<file path="config.mk">
export PLATFORM = asap7
export DESIGN_NAME = mem_arbiter
export DESIGN_NICKNAME = d
export VERILOG_FILES = /design/src/rtl/mem_arbiter.sv
export SDC_FILE = /design/constraint.sdc
export NUM_CORES = 1
export LEC_CHECK = 0
export ABC_AREA = 1
export BUFFER_PORTS_ARGS = -buffer_cell BUFx2_ASAP7_75t_R
export CAP_MARGIN = 20
export CORE_MARGIN = 1.2
export CORE_UTILIZATION = 40
export CORNER = BC
export DETAILED_ROUTE_END_ITERATION = 8
export GPL_ROUTABILITY_DRIVEN = 0
export HOLD_SLACK_MARGIN = 3.0
export PLACE_DENSITY_LB_ADDON = 0.05
export SLEW_MARGIN = 20
export SYNTH_ARGS = -nofsm -noshare
export SYNTH_HDL_FRONTEND = slang
export SYNTH_SLANG_ARGS = --single-unit
</file>
<file path="constraint.sdc">
# times in ps, capacitances in fF
create_clock -name clk -period 200 [get_ports clk]
set_clock_uncertainty 15 [all_clocks]
set_input_delay 40 -clock clk [delete_from_list [all_inputs] [get_ports clk]]
set_output_delay 40 -clock clk [all_outputs]
set_load 0.5 [all_outputs]
</file>
<file path="src/rtl/mem_arbiter.sv">
// mem_arbiter -- two-port front end for a shared single-port synchronous RAM.
//
// The CPU port can load or store. The IO port is read-only.
// Each access takes two cycles:
//   GRANT_x : the address (and, for CPU stores, the write data and write
//             enable) is presented to the RAM, and x_gnt pulses.
//   DATA_x  : the RAM read data comes back, x_valid pulses, and
//             x_rdata = mem_dout.
// A new arbitration can happen in the DATA cycle. This gives back-to-back
// accesses at one per two cycles.
//
// Optional feature macro: MEMARB_ROUND_ROBIN_EN
//   defined   : on simultaneous requests, grant the requester that was not
//               granted last.
//   undefined : the CPU always wins ties.
//
// Parameters: AW address width, DW data width.
// Ports:
//   clk, reset                       clock, synchronous active-high reset
//   cpu_req/we/addr/wdata            CPU request side
//   cpu_gnt, cpu_valid, cpu_rdata    CPU response side
//   io_req/addr                      IO request side (read-only)
//   io_gnt, io_valid, io_rdata       IO response side
//   mem_addr, mem_din, mem_we        RAM command (registered)
//   mem_dout                         RAM read data (one-cycle latency)
//   busy                             high while a GRANT/DATA state is active
module mem_arbiter #(
    parameter int AW = 16,
    parameter int DW = 16
) (
    input  logic          clk,
    input  logic          reset,
    input  logic          cpu_req,
    input  logic          cpu_we,
    input  logic [AW-1:0] cpu_addr,
    input  logic [DW-1:0] cpu_wdata,
    output logic          cpu_gnt,
    output logic          cpu_valid,
    output logic [DW-1:0] cpu_rdata,
    input  logic          io_req,
    input  logic [AW-1:0] io_addr,
    output logic          io_gnt,
    output logic          io_valid,
    output logic [DW-1:0] io_rdata,
    output logic [AW-1:0] mem_addr,
    output logic [DW-1:0] mem_din,
    output logic          mem_we,
    input  logic [DW-1:0] mem_dout,
    output logic          busy
);

    typedef enum logic [2:0] {
        IDLE      = 3'd0,
        GRANT_CPU = 3'd1,
        GRANT_IO  = 3'd2,
        DATA_CPU  = 3'd3,
        DATA_IO   = 3'd4
    } state_t;

    state_t        state;
    logic [DW-1:0] cpu_rdata_q;
    logic [DW-1:0] io_rdata_q;
    logic          pick_cpu;
    logic          pick_io;

`ifdef MEMARB_ROUND_ROBIN_EN
    // 1 = the last grant went to IO, 0 = it went to the CPU
    logic          last_grant_io;
`endif

    // Winner selection among the current requests (used only in arbitrating states)
    always_comb begin
        pick_cpu = 1'b0;
        pick_io  = 1'b0;
`ifdef MEMARB_ROUND_ROBIN_EN
        if (cpu_req && io_req) begin
            pick_cpu = last_grant_io;
            pick_io  = !last_grant_io;
        end else begin
            pick_cpu = cpu_req;
            pick_io  = io_req;
        end
`else
        pick_cpu = cpu_req;
        pick_io  = io_req && !cpu_req;
`endif
    end

    // Arbiter FSM with registered grant/valid/RAM-command/busy outputs
    always_ff @(posedge clk) begin
        if (reset) begin
            state       <= IDLE;
            cpu_gnt     <= 1'b0;
            io_gnt      <= 1'b0;
            cpu_valid   <= 1'b0;
            io_valid    <= 1'b0;
            mem_we      <= 1'b0;
            mem_addr    <= '0;
            mem_din     <= '0;
            busy        <= 1'b0;
            cpu_rdata_q <= '0;
            io_rdata_q  <= '0;
`ifdef MEMARB_ROUND_ROBIN_EN
            last_grant_io <= 1'b1;
`endif
        end else begin
            // Pulses are one cycle long unless the case below sets them again
            cpu_gnt   <= 1'b0;
            io_gnt    <= 1'b0;
            cpu_valid <= 1'b0;
            io_valid  <= 1'b0;
            mem_we    <= 1'b0;
            case (state)
                IDLE, DATA_CPU, DATA_IO: begin
                    // Keep the returned data so rdata holds after the DATA cycle
                    if (state == DATA_CPU) begin
                        cpu_rdata_q <= mem_dout;
                    end
                    if (state == DATA_IO) begin
                        io_rdata_q <= mem_dout;
                    end
                    // mem_addr/mem_din/mem_we act as the latch for the winner's request
                    if (pick_cpu) begin
                        state    <= GRANT_CPU;
                        cpu_gnt  <= 1'b1;
                        mem_addr <= cpu_addr;
                        mem_din  <= cpu_wdata;
                        mem_we   <= cpu_we;
                        busy     <= 1'b1;
`ifdef MEMARB_ROUND_ROBIN_EN
                        last_grant_io <= 1'b0;
`endif
                    end else if (pick_io) begin
                        state    <= GRANT_IO;
                        io_gnt   <= 1'b1;
                        mem_addr <= io_addr;
                        busy     <= 1'b1;
`ifdef MEMARB_ROUND_ROBIN_EN
                        last_grant_io <= 1'b1;
`endif
                    end else begin
                        state <= IDLE;
                        busy  <= 1'b0;
                    end
                end
                GRANT_CPU: begin
                    state     <= DATA_CPU;
                    cpu_valid <= 1'b1;
                    busy      <= 1'b1;
                end
                GRANT_IO: begin
                    state    <= DATA_IO;
                    io_valid <= 1'b1;
                    busy     <= 1'b1;
                end
                default: begin
                    state <= IDLE;
                    busy  <= 1'b0;
                end
            endcase
        end
    end

    // The RAM returns data during the DATA cycle itself, so rdata passes
    // mem_dout straight through there. At all other times it shows the
    // captured copy.
    assign cpu_rdata = (state == DATA_CPU) ? mem_dout : cpu_rdata_q;
    assign io_rdata  = (state == DATA_IO)  ? mem_dout : io_rdata_q;

endmodule

</file>
## Yosys cells after proc, flatten, opt, wreduce, memory -nomap -nowiden

Index checks and enable logic that the tools add are counted.

- Mux-type cells: 13
- Bitwise logic cells: 2
- Equality and inequality tests: 4
- Reductions and logical operators: 11

Operators with widths:

| operator | count |
|---|---|
| $mux W16 | 4 |
| $pmux W3 S3 | 1 |
| $reduce_or A3 Y1 | 3 |
| $eq A3 B2 Y1 const B | 2 |
| $mux W1 | 5 |
| $mux W2 | 2 |
| $reduce_and A2 Y1 | 2 |
| $reduce_or A2 Y1 | 2 |
| $eq A3 B1 Y1 const B | 1 |
| $eq A3 B3 Y1 const B | 1 |
| $logic_not A3 Y1 | 1 |
| $not A1 Y1 | 2 |
| $pmux W1 S2 | 1 |
| $reduce_bool A2 Y1 | 1 |
| $logic_and A1 B1 Y1 | 1 |
| $logic_not A1 Y1 | 1 |

- Output and inout bits: 70
- Logic and storage cells: 41
- Register bits after elaboration: 73
- Bits of input ports: 69

## Longest topological paths before layout

Gate-level depths: netlist (run 1).

- Depth in word-level cells: 5
- Gate-level depth with buffers: 7
- Gate-level depth less buffers: 6

## Worst setup path before layout (run 1)

No wires, ideal clock.

- Kind: register to output
- From: register state[1]
- To: output cpu_rdata[0]
- Data required time: 145.0 ps
- Path slack: 10.9 ps
- Stages on the path, launching flop included: 7
- Arrival: 134.1 ps
- Buffers on the path: 1
- Cells stage by stage: DFFHQNx1 > INVx2 > NAND2x2 > NOR2x2 > BUFx6f > NAND2x1 > NAND2x2

- Word-level cells in the longest chain between the ends: 2

Ends and longest elaborated chain:

| what | RTL line | RTL |
|---|---|---|
| start, declared | 60 | `state_t state;` |
| start signal, assigned | 92 | `state <= IDLE;` |
| start signal, assigned | 124 | `state <= GRANT_CPU;` |
| start signal, assigned | 134 | `state <= GRANT_IO;` |
| $eq A3 B2 Y1 | 167 | `assign cpu_rdata = (state == DATA_CPU) ? mem_dout : cpu_rdata_q;` |
| $mux W16 | n/a |  |
| end, declared | 39 | `output logic [DW-1:0] cpu_rdata,` |

Every way passes these cells.

## Worst setup path after layout (run 1)

- From: register state[1]
- To: output io_rdata[10]

- Word-level cells in the longest chain between the ends: 2

Ends and longest elaborated chain:

| what | RTL line | RTL |
|---|---|---|
| $eq A3 B3 Y1 | 168 | `assign io_rdata = (state == DATA_IO) ? mem_dout : io_rdata_q;` |
| $mux W16 | n/a |  |
| end, declared | 44 | `output logic [DW-1:0] io_rdata,` |

Every way passes these cells.

==> results of run 1 <==
layout make-up:
type | instances | area, um^2
multi-input cells | 265 | 30.98
repair buffers | 207 | 17.36
fillers | 766 | 61.83
inverters | 61 | 2.741
clock inverters | 1 | 0.07290
well taps | 86 | 2.508
flip-flops and latches | 73 | 21.33
clock buffers | 15 | 1.720
sequential cells by signal (all words and copies together) (netlist names):
signal       cells
busy             1
cpu_gnt          1
cpu_rdata_q     16
cpu_valid        1
io_gnt           1
io_rdata_q      16
io_valid         1
mem_addr        16
mem_din         16
mem_we           1
state            3
logic make-up after synthesis:
logic type / synth area share [%]
AOI/OAI and AO/OA: 23.31
buffers and inverters: 10.44
and+or+nand+nor: 29.18
DFF: 37.07
stage by stage:
step | hold WS [ps] | util (%) | area [um^2] | total power, mW
2_1_floorplan | 26.02 | - | 57.42 | 0.9125
6_report | 6.355 | 55.37 | 76.72 | 1.430
3_3_place_gp | 28.37 | 51.00 | 70.67 | 1.020
3_5_place_dp | 28.49 | 51.00 | 70.67 | 1.022
4_1_cts | 3.201 | 54.27 | 75.19 | 1.434
5_1_grt | 3.374 | 55.37 | 76.72 | 1.478
worst max-delay path, stage by stage (launching register included):
cell and delay, ps:
DFFHQNx2 50, NAND2x2 17, NOR2x2 11, BUFx6f 19, NAND2x1 16, OAI21x1 12, BUFx2 16
power groups by stage:
stage | Clock (mW) | Sequential [mW] | Combinational [mW]
5_1_grt | 0.422 | 0.616 | 0.440
4_1_cts | 0.408 | 0.616 | 0.410
6_report | 0.397 | 0.615 | 0.418
2_1_floorplan | 0 | 0.633 | 0.279
3_5_place_dp | 0 | 0.635 | 0.386
3_3_place_gp | 0 | 0.635 | 0.385
cell usage after synthesis, drive strengths merged:
| cell type | instances |
|---|---|
| DFFHQN | 73 |
| INV | 61 |
| AO21 | 17 |
| BUF | 31 |
| AND4 | 1 |
| NAND2 | 70 |
| AND3 | 3 |
| OAI21 | 66 |
| AND2 | 34 |
| NOR2 | 6 |
| NAND3 | 32 |
| AOI21 | 36 |
per-layer routing:
metal | vias up | routed length, um | track usage, % | share of wire, %
M1 | 1731 | - | - | -
M2 | 2170 | 498 | 15.73 | 41
M3 | 197 | 521 | 12.76 | 43
M4 | 84 | 102 | 3.679 | 8.4
M5 | 0 | 89 | 4.054 | 7.3
M6 | 0 | 0 | 0 | 0
M7 | - | 0 | 0 | 0
worst max path at each step:
stage | start | end | slack [ps] | depth (start not counted)
6_report | state[1] | io_rdata[10] | -49 | 6
3_3_place_gp | state[1] | io_rdata[2] | 0.7 | 6
4_1_cts | state[0] | io_rdata[4] | -52 | 7
2_1_floorplan | state[1] | cpu_rdata[0] | 11 | 6
5_1_grt | state[1] | io_rdata[10] | -58 | 6
3_5_place_dp | state[1] | io_rdata[2] | -0.04 | 6
what timing repair did:
item	4_1_cts	5_1_grt
hold buffers	18	1
cloned	3	2
hold endpoints to repair	17	1
resized for setup	32	25
pin swaps	10	4
setup buffers	4	3
endpoints found under the setup margin	36	53
==> impl_metrics.json, run 1 <==
{
  "status": "finished with violations",
  "violations": "setup timing",
  "ys_ff_latch": 73,
  "maxSlewHeadroom_pct": 72.08,
  "syn_inst": 430,
  "min_path_cells": 4,
  "whs_endpoint": "mem_din[5]",
  "synth_nets": 499,
  "synthTopCellsByArea": "DFFHQNx1 37%, OAI21x1 13%, NAND2x1 9.0%",
  "p_int_mw": 0.9921,
  "drive_above_1_share_pct": 47.27,
  "fin_setup_tns_ps": -1405,
  "dp.cells": 661,
  "die_w_um": 14.38,
  "drt-pass1-iter-count": 2,
  "min_period_ps": 249.4,
  "cellLeakagePower_nw": 50.74,
  "cts_max_level": 3,
  "grt_pass1_wl_mm": 1.950,
  "core_area_um2": 138.6,
  "synth_top_area_share_pct": 37.07,
  "combinationalPowerShare_pct": 29.2,
  "cts_made_buffers": 9,
  "min_path_type": "in -> reg",
  "synthToLayoutAreaGrowth_pct": 33.62,
  "boundaryPins": 139,
  "final_cell_count_no_fill": 708,
  "fin_nets": 686,
  "reg2reg_depth": 7,
  "seq_power_share_pct": 43.0,
  "period_share_pct": 124.7,
  "cp_max_fo": 15,
  "antenna_left": 0,
  "layout_common_cells": "142 x BUFx2, 70 x DFFHQNx1, 66 x OAI21x1, 57 x INVx1, 47 x BUFx3",
  "power.density_nw_per_um2": 18650,
  "rows": 43,
  "grt_pass1_vias": 4150,
  "vdd_drop_max_uv": 7068,
  "rsz0062_at_grt": "true",
  "grt_use_total_pct": 7.299,
  "maxCapViolations": 0,
  "crit_path_start_kind": "flip-flop",
  "grt_max_degree": 37,
  "cp.arrival_ps": 194,
  "r2r_setup_slack_ps": 6,
  "final_common_cell": "BUFx2",
  "avgSynthCellArea_um2": 0.1335,
  "pwr-share-clk_pct": 27.8,
  "vias": 4182,
  "clk_path_buf_depth": 2,
  "synth_area_um2": 57.42,
  "endpoint_kind": "output pin",
  "overflow": 0,
  "cts_tree": "built",
  "critPathKind": "reg -> out",
  "die_y_um": 14.38,
  "yosysWarnings": 1,
  "clockRootBuffer": "BUFx4",
  "yosysUniqueCellTypes": 19,
  "initialDrtViolationCount": 52,
  "wirelength_mm": 1.211,
  "clock-sinks": 73,
  "die_area_um2": 206.8,
  "cp.required_ps": 145,
  "routedWlPerCell_um": 1.710,
  "fmax_mhz": 4010,
  "start_util_pct": 41.44,
  "p_sw_mw": 0.4384,
  "dp_worst_setup_slack_ps": -0.03525,
  "vias_per_cell": 5.907,
  "seq_area_frac_synth_pct": 37.07,
  "timing.rr.end": "mem_addr[0]",
  "final-max-slew-violation-count": 0,
  "clk_pin_slew_worst_paths_ps": 17,
  "insertedDiodeCount": 0,
  "worst_pin_slew_ps": 89.33,
  "layout_setup_ws_ps": -49.39,
  "clk_latency_ps": 47,
  "timing.rr.start": "state[1]",
  "hold_viol_final": 0,
  "portBuffers": 138,
  "switching_share_pct": 30.64,
  "setup_viol": 32,
  "dp_hpwl_um": 901,
  "min_from": "cpu_wdata[5]",
  "yosysTopAreaCell": "DFFHQNx1",
  "drcViolationCount": 0
}
(Power assumes the default switching activity.)
==> inputs of run 2 (changes only) <==
--- a/config.mk
+++ b/config.mk
@@ -5,7 +5,6 @@
 export SDC_FILE = /design/constraint.sdc
 export NUM_CORES = 1
 export LEC_CHECK = 0
-export ABC_AREA = 1
 export BUFFER_PORTS_ARGS = -buffer_cell BUFx2_ASAP7_75t_R
 export CAP_MARGIN = 20
 export CORE_MARGIN = 1.2
==> constraint.sdc (replaced) <==
# times in ps, capacitances in fF
create_clock -name clk -period 200 [get_ports clk]
set_clock_uncertainty 15 [all_clocks]
set_input_delay 20 -clock clk [delete_from_list [all_inputs] [get_ports clk]]
set_output_delay 20 -clock clk [all_outputs]
set_load 0.5 [all_outputs]
==> impl_metrics.json, run 2 <==
{
  "status": "finished with violations",
  "violations": "setup timing",
  "endpoint_kind": "output pin",
  "maxCapViolations": 0,
  "min_path_type": "in -> reg",
  "dp.cells": 551,
  "cts_max_level": 3,
  "synthTopCellsByArea": "DFFHQNx1 45%, OA211x2 12%, AOI221x1 7.3%",
  "wirelength_mm": 1.290,
  "vias": 4619,
  "power_mw": 1.578,
  "slowest_delay_ps": 43,
  "fin_setup_tns_ps": -1031,
  "syn_inst": 343,
  "slowest_stage": "DFFHQNx1",
  "final_cell_count_no_fill": 746,
  "hold_viol_final": 0,
  "crit_path_start_kind": "flip-flop",
  "core_area_um2": 114.3,
  "maxSlewHeadroom_pct": 83.23,
  "timing.rr.start": "state[2]",
  "synth_area_um2": 47.81,
  "grt_max_degree": 28,
  "synth_ff_type": "DFFHQNx1",
  "yosys-top-cells-count": "73 x DFFHQNx1, 48 x OA211x2, 44 x INVx1, 34 x OA21x2, 33 x NAND2x1",
  "cts_tree": "built",
  "rsz0062_at_grt": "true",
  "cellLeakagePower_nw": 50.87,
  "yosysMostFrequentCell": "DFFHQNx1",
  "min_from": "io_addr[2]",
  "cp_max_fo": 6,
  "grt_use_total_pct": 8.368,
  "boundaryPins": 139,
  "antenna_left": 0,
  "stdcell_area_um2": 77.38,
  "cp.arrival_ps": 196,
  "final_common_cell": "BUFx2",
  "multi_input_area_um2": 23.15,
  "clock-sinks": 73,
  "cp.required_ps": 165,
  "die_y_um": 13.33,
  "die_w_um": 13.33,
  "drt-pass1-iter-count": 4,
  "insertedDiodeCount": 0,
  "fin_nets": 734,
  "regArea_um2": 21.29,
  "grt_pass1_wl_mm": 1.943,
  "clk_pin_slew_worst_paths_ps": 17,
  "layout_setup_ws_ps": -31.11,
  "routedWlPerCell_um": 1.729,
  "overflow": 0,
  "drcViolationCount": 0,
  "clockRootBuffer": "BUFx4",
  "power.density_nw_per_um2": 20390,
  "yosysTopAreaCell": "DFFHQNx1",
  "vdd_drop_max_uv": 11170,
  "async_flop_share_pct": 0,
  "drive_above_1_share_pct": 69.31,
  "synth_nets": 412,
  "ys_ff_latch": 73,
  "die_area_um2": 177.7,
  "dp_hpwl_um": 775.5,
  "yosysUniqueCellTypes": 24,
  "initialDrtViolationCount": 75,
  "path_buf_inv": 4,
  "layout_common_cells": "280 x BUFx2, 73 x DFFHQNx1, 48 x OA211x2, 43 x INVx1, 43 x BUFx3",
  "min_period_ps": 231.1,
  "period_share_pct": 115.6,
  "avgSynthCellArea_um2": 0.1394,
  "place_area_um2": 59.59,
  "grt_pass1_vias": 4179,
  "fmax_mhz": 4327,
  "rows": 39,
  "path_cells": "INVx2 -> BUFx3 -> OR3x2 -> BUFx6f -> NAND2x1 -> OA21x2 -> BUFx2",
  "seq_area_frac_synth_pct": 44.53,
  "yosysWarnings": 1,
  "synth_top_area_share_pct": 44.53,
  "cts_made_buffers": 9,
  "crit_start": "state[2]",
  "worst_pin_slew_ps": 53.65,
  "critPathKind": "reg -> out",
  "clk_latency_ps": 46,
  "vias_per_cell": 6.192,
  "setup_viol": 48,
  "portBuffers": 138,
  "critPathTopFamily": "buffers and inverters",
  "synthToLayoutAreaGrowth_pct": 61.85,
  "dp_worst_setup_slack_ps": 16.81,
  "clk_path_buf_depth": 2,
  "final-max-slew-violation-count": 0,
  "start_util_pct": 41.83,
  "fill_cells": 609
}
run 2: what timing repair did:
| action | CTS | global route |
|---|---|---|
| setup buffers | 2 | 11 |
| hold buffers | 115 | 47 |
| cloned | 6 | 3 |
| setup endpoints to repair | 32 | 36 |
| pin swaps | 2 | 21 |
| endpoints found under the hold margin | 70 | 43 |
| gates resized for setup | 21 | 35 |
run 2: cell type report:
type / instances / share of cell area [%]
timing repair buffer: 339 / 34.46
tap: 78 / 2.940
inverter: 44 / 2.506
sequential: 73 / 27.51
clock buffer: 14 / 2.657
multi-input combinational: 198 / 29.92
run 2: power by group:
group | total, mW | leakage, nW | internal [mW] | switching, mW
Combinational | 0.471 | 37.2 | 0.283 | 0.188
Clock | 0.453 | 1.77 | 0.265 | 0.188
Sequential | 0.654 | 11.9 | 0.627 | 0.0279
run 2: worst register-to-register path: cells and delay by family (launching register included):
family                 cells  stage delay [ps]
buffers and inverters      6               81
DFF                        1               43
AOI/OAI and AO/OA          2               36
and+or+nand+nor            1               26
run 2: cell families (layout without fill, tap and decap cells):
| group | after synthesis | after routing | synth area share, % |
|---|---|---|---|
| and+or+nand+nor | 78 | 79 | 14.55 |
| xor gates and xnor gates | 1 | 1 | 0.3355 |
| DFF | 73 | 73 | 44.53 |
| AOI/OAI and AO/OA | 118 | 118 | 30.95 |
| buffers and inverters | 73 | 397 | 9.637 |
run 2: path summary, 6_finish.rpt:
kind	to	slack, ps	depth (start not counted)
min	mem_addr[2]	4	5
max	cpu_rdata[6]	-31	7
max reg2reg	mem_addr[3]	-13	9
min reg2reg	mem_addr[8]	28	1
run 2: metrics by stage:
step | utilization [%] | hold WS [ps]
after floorplan | - | 4.462
after global placement | 52.14 | 18.99
after CTS | 62.66 | -20.74
after detailed placement | 52.14 | 18.94
final | 67.70 | 4.355
after global routing | 67.70 | 3.031
run 2: routing by layer:
metal	wire length [um]	global-route usage [%]	part of all wire (%)
M7	0	0	0
M6	0	0	0
M2	509	18.17	39
M5	90	4.426	7.0
M3	582	15.18	45
M4	109	3.549	8.4
==> inputs of run 3 (changes only) <==
--- a/config.mk
+++ b/config.mk
@@ -8,7 +8,7 @@
 export BUFFER_PORTS_ARGS = -buffer_cell BUFx2_ASAP7_75t_R
 export CAP_MARGIN = 20
 export CORE_MARGIN = 1.2
-export CORE_UTILIZATION = 40
+export CORE_UTILIZATION = 51
 export CORNER = BC
 export DETAILED_ROUTE_END_ITERATION = 8
 export GPL_ROUTABILITY_DRIVEN = 0
==> impl_metrics.json, run 3 (synthesis results as in run 2) <==
{
  "status": "finished with violations",
  "violations": "setup timing",
  "min_from": "io_addr[13]",
  "cp_max_fo": 11,
  "grt_max_degree": 31,
  "endpoint_kind": "output pin",
  "drcViolationCount": 0,
  "p_int_mw": 1.088,
  "power.density_nw_per_um2": 19580,
  "fmax_mhz": 4188,
  "drt-pass1-iter-count": 4,
  "clock-sinks": 73,
  "hold_viol_final": 0,
  "fin_nets": 747,
  "dp_worst_setup_slack_ps": 12.41,
  "dp_hpwl_um": 750.3,
  "slowest_delay_ps": 43,
  "critPathTopFamily": "simple AND/OR/NAND/NOR gates",
  "cp.required_ps": 165,
  "layout_common_cells": "314 x BUFx2, 73 x DFFHQNx1, 48 x OA211x2, 44 x INVx1",
  "synthToLayoutAreaGrowth_pct": 62.61,
  "setup_viol": 32,
  "boundaryPins": 139,
  "initialDrtViolationCount": 98,
  "seq_power_share_pct": 42.9,
  "cts_made_buffers": 9,
  "slowest_stage": "DFFHQNx1",
  "wirelength_mm": 1.357,
  "min_path_type": "in -> reg",
  "place_area_um2": 59.27,
  "critPathKind": "reg -> out",
  "grt_pass1_vias": 4198,
  "rows": 35,
  "maxSlewHeadroom_pct": 83.05,
  "core_area_um2": 90.83,
  "clk_pin_slew_worst_paths_ps": 27,
  "antenna_left": 0,
  "grt_use_total_pct": 9.874,
  "min_period_ps": 238.8,
  "drive_above_1_share_pct": 69.84,
  "cts_tree": "built",
  "final_common_cell": "BUFx2",
  "layout_setup_ws_ps": -38.76,
  "vias": 4778,
  "worst_pin_slew_ps": 54.23,
  "die_y_um": 12.08,
  "period_share_pct": 119.4,
  "overflow": 0,
  "crit_path_start_kind": "flip-flop",
  "portBuffers": 138,
  "clk_path_buf_depth": 2,
  "path_buf_inv": 3,
  "switching_share_pct": 28.48,
  "timing.rr.start": "state[2]",
  "insertedDiodeCount": 0,
  "cp.arrival_ps": 204,
  "routedWlPerCell_um": 1.802,
  "crit_start": "state[2]",
  "fin_setup_tns_ps": -1024,
  "maxCapViolations": 0,
  "stdcell_area_um2": 77.74,
  "final-max-slew-violation-count": 0,
  "clockRootBuffer": "BUFx2",
  "vias_per_cell": 6.345,
  "start_util_pct": 52.63,
  "pwr-share-clk_pct": 26.4,
  "clk_latency_ps": 46,
  "combinationalPowerShare_pct": 30.8,
  "p_sw_mw": 0.4334,
  "rsz0062_at_grt": "true",
  "path_cells": "INVx1 -> OR3x2 -> BUFx6f -> NAND2x1 -> OA21x2 -> BUFx2",
  "cellLeakagePower_nw": 51.09,
  "vdd_drop_max_uv": 8349,
  "grt_pass1_wl_mm": 1.903,
  "die_w_um": 12.08,
  "die_area_um2": 146.0,
  "cts_max_level": 3
}
## run 3: worst reg2reg max path, stage delays in order (launching register included)
cell and delay (ps):
DFFHQNx1 43, INVx1 11, OR3x2 34, BUFx3 22, AO22x2 27, BUFx6f 20, AOI221x1 14
## run 3: layout make-up
cell class	count	area (um^2)
Timing Repair Buffer	352	27.54
Sequential cell	73	21.29
Tap cell	70	2.041
Inverter	44	1.925
Clock inverter	4	0.3645
Fill cell	341	13.09
Multi-Input combinational cell	198	23.14
Clock buffer	12	1.443
## run 3: what timing repair did
item | in CTS | in global routing
hold endpoints to repair | 70 | 55
gates cloned | 6 | 1
hold buffers | 115 | 67
setup buffers | 2 | 5
gates resized for setup | 45 | 3
endpoints found under the setup margin | 32 | 47
pin swaps | 1 | 2
## run 3: metal layers
metal | wire length, um | part of all wire [%] | up-vias | GRT usage, %
M1 | - | - | 1878 | -
M2 | 458 | 34 | 2472 | 20.52
M5 | 75 | 5.5 | 0 | 4.852
M4 | 153 | 11 | 82 | 4.142
M3 | 670 | 49 | 346 | 19.05
M6 | 0 | 0 | 0 | 0
M7 | 0 | 0 | - | 0
## run 3: path summary, 6_finish.rpt
check,depth (start not counted),end,slack [ps]
max,6,cpu_rdata[13],-39
min,5,mem_addr[13],5
max reg2reg,6,mem_addr[14],2
min reg2reg,1,mem_addr[11],28
## run 3: through the flow
| stage | hold WS (ps) | total power, mW | util, % | std cells |
|---|---|---|---|---|
| 3_5_place_dp | 18.15 | 1.016 | 65.25 | 542 |
| 6_report | 5.157 | 1.522 | 85.59 | 753 |
| 5_1_grt | 3.050 | 1.562 | 85.59 | 753 |
| 3_3_place_gp | 17.87 | 1.013 | 65.25 | 542 |
| 4_1_cts | -22.29 | 1.474 | 79.45 | 681 |
| 2_1_floorplan | 4.462 | 0.9015 | - | 343 |
## run 3: power by group through the flow
stage | logic (mW) | registers, mW | clock network, mW
finish | 0.468 | 0.652 | 0.401
global route | 0.487 | 0.654 | 0.421
CTS | 0.422 | 0.651 | 0.401
detailed placement | 0.346 | 0.670 | 0
global placement | 0.343 | 0.670 | 0
floorplan | 0.234 | 0.667 | 0
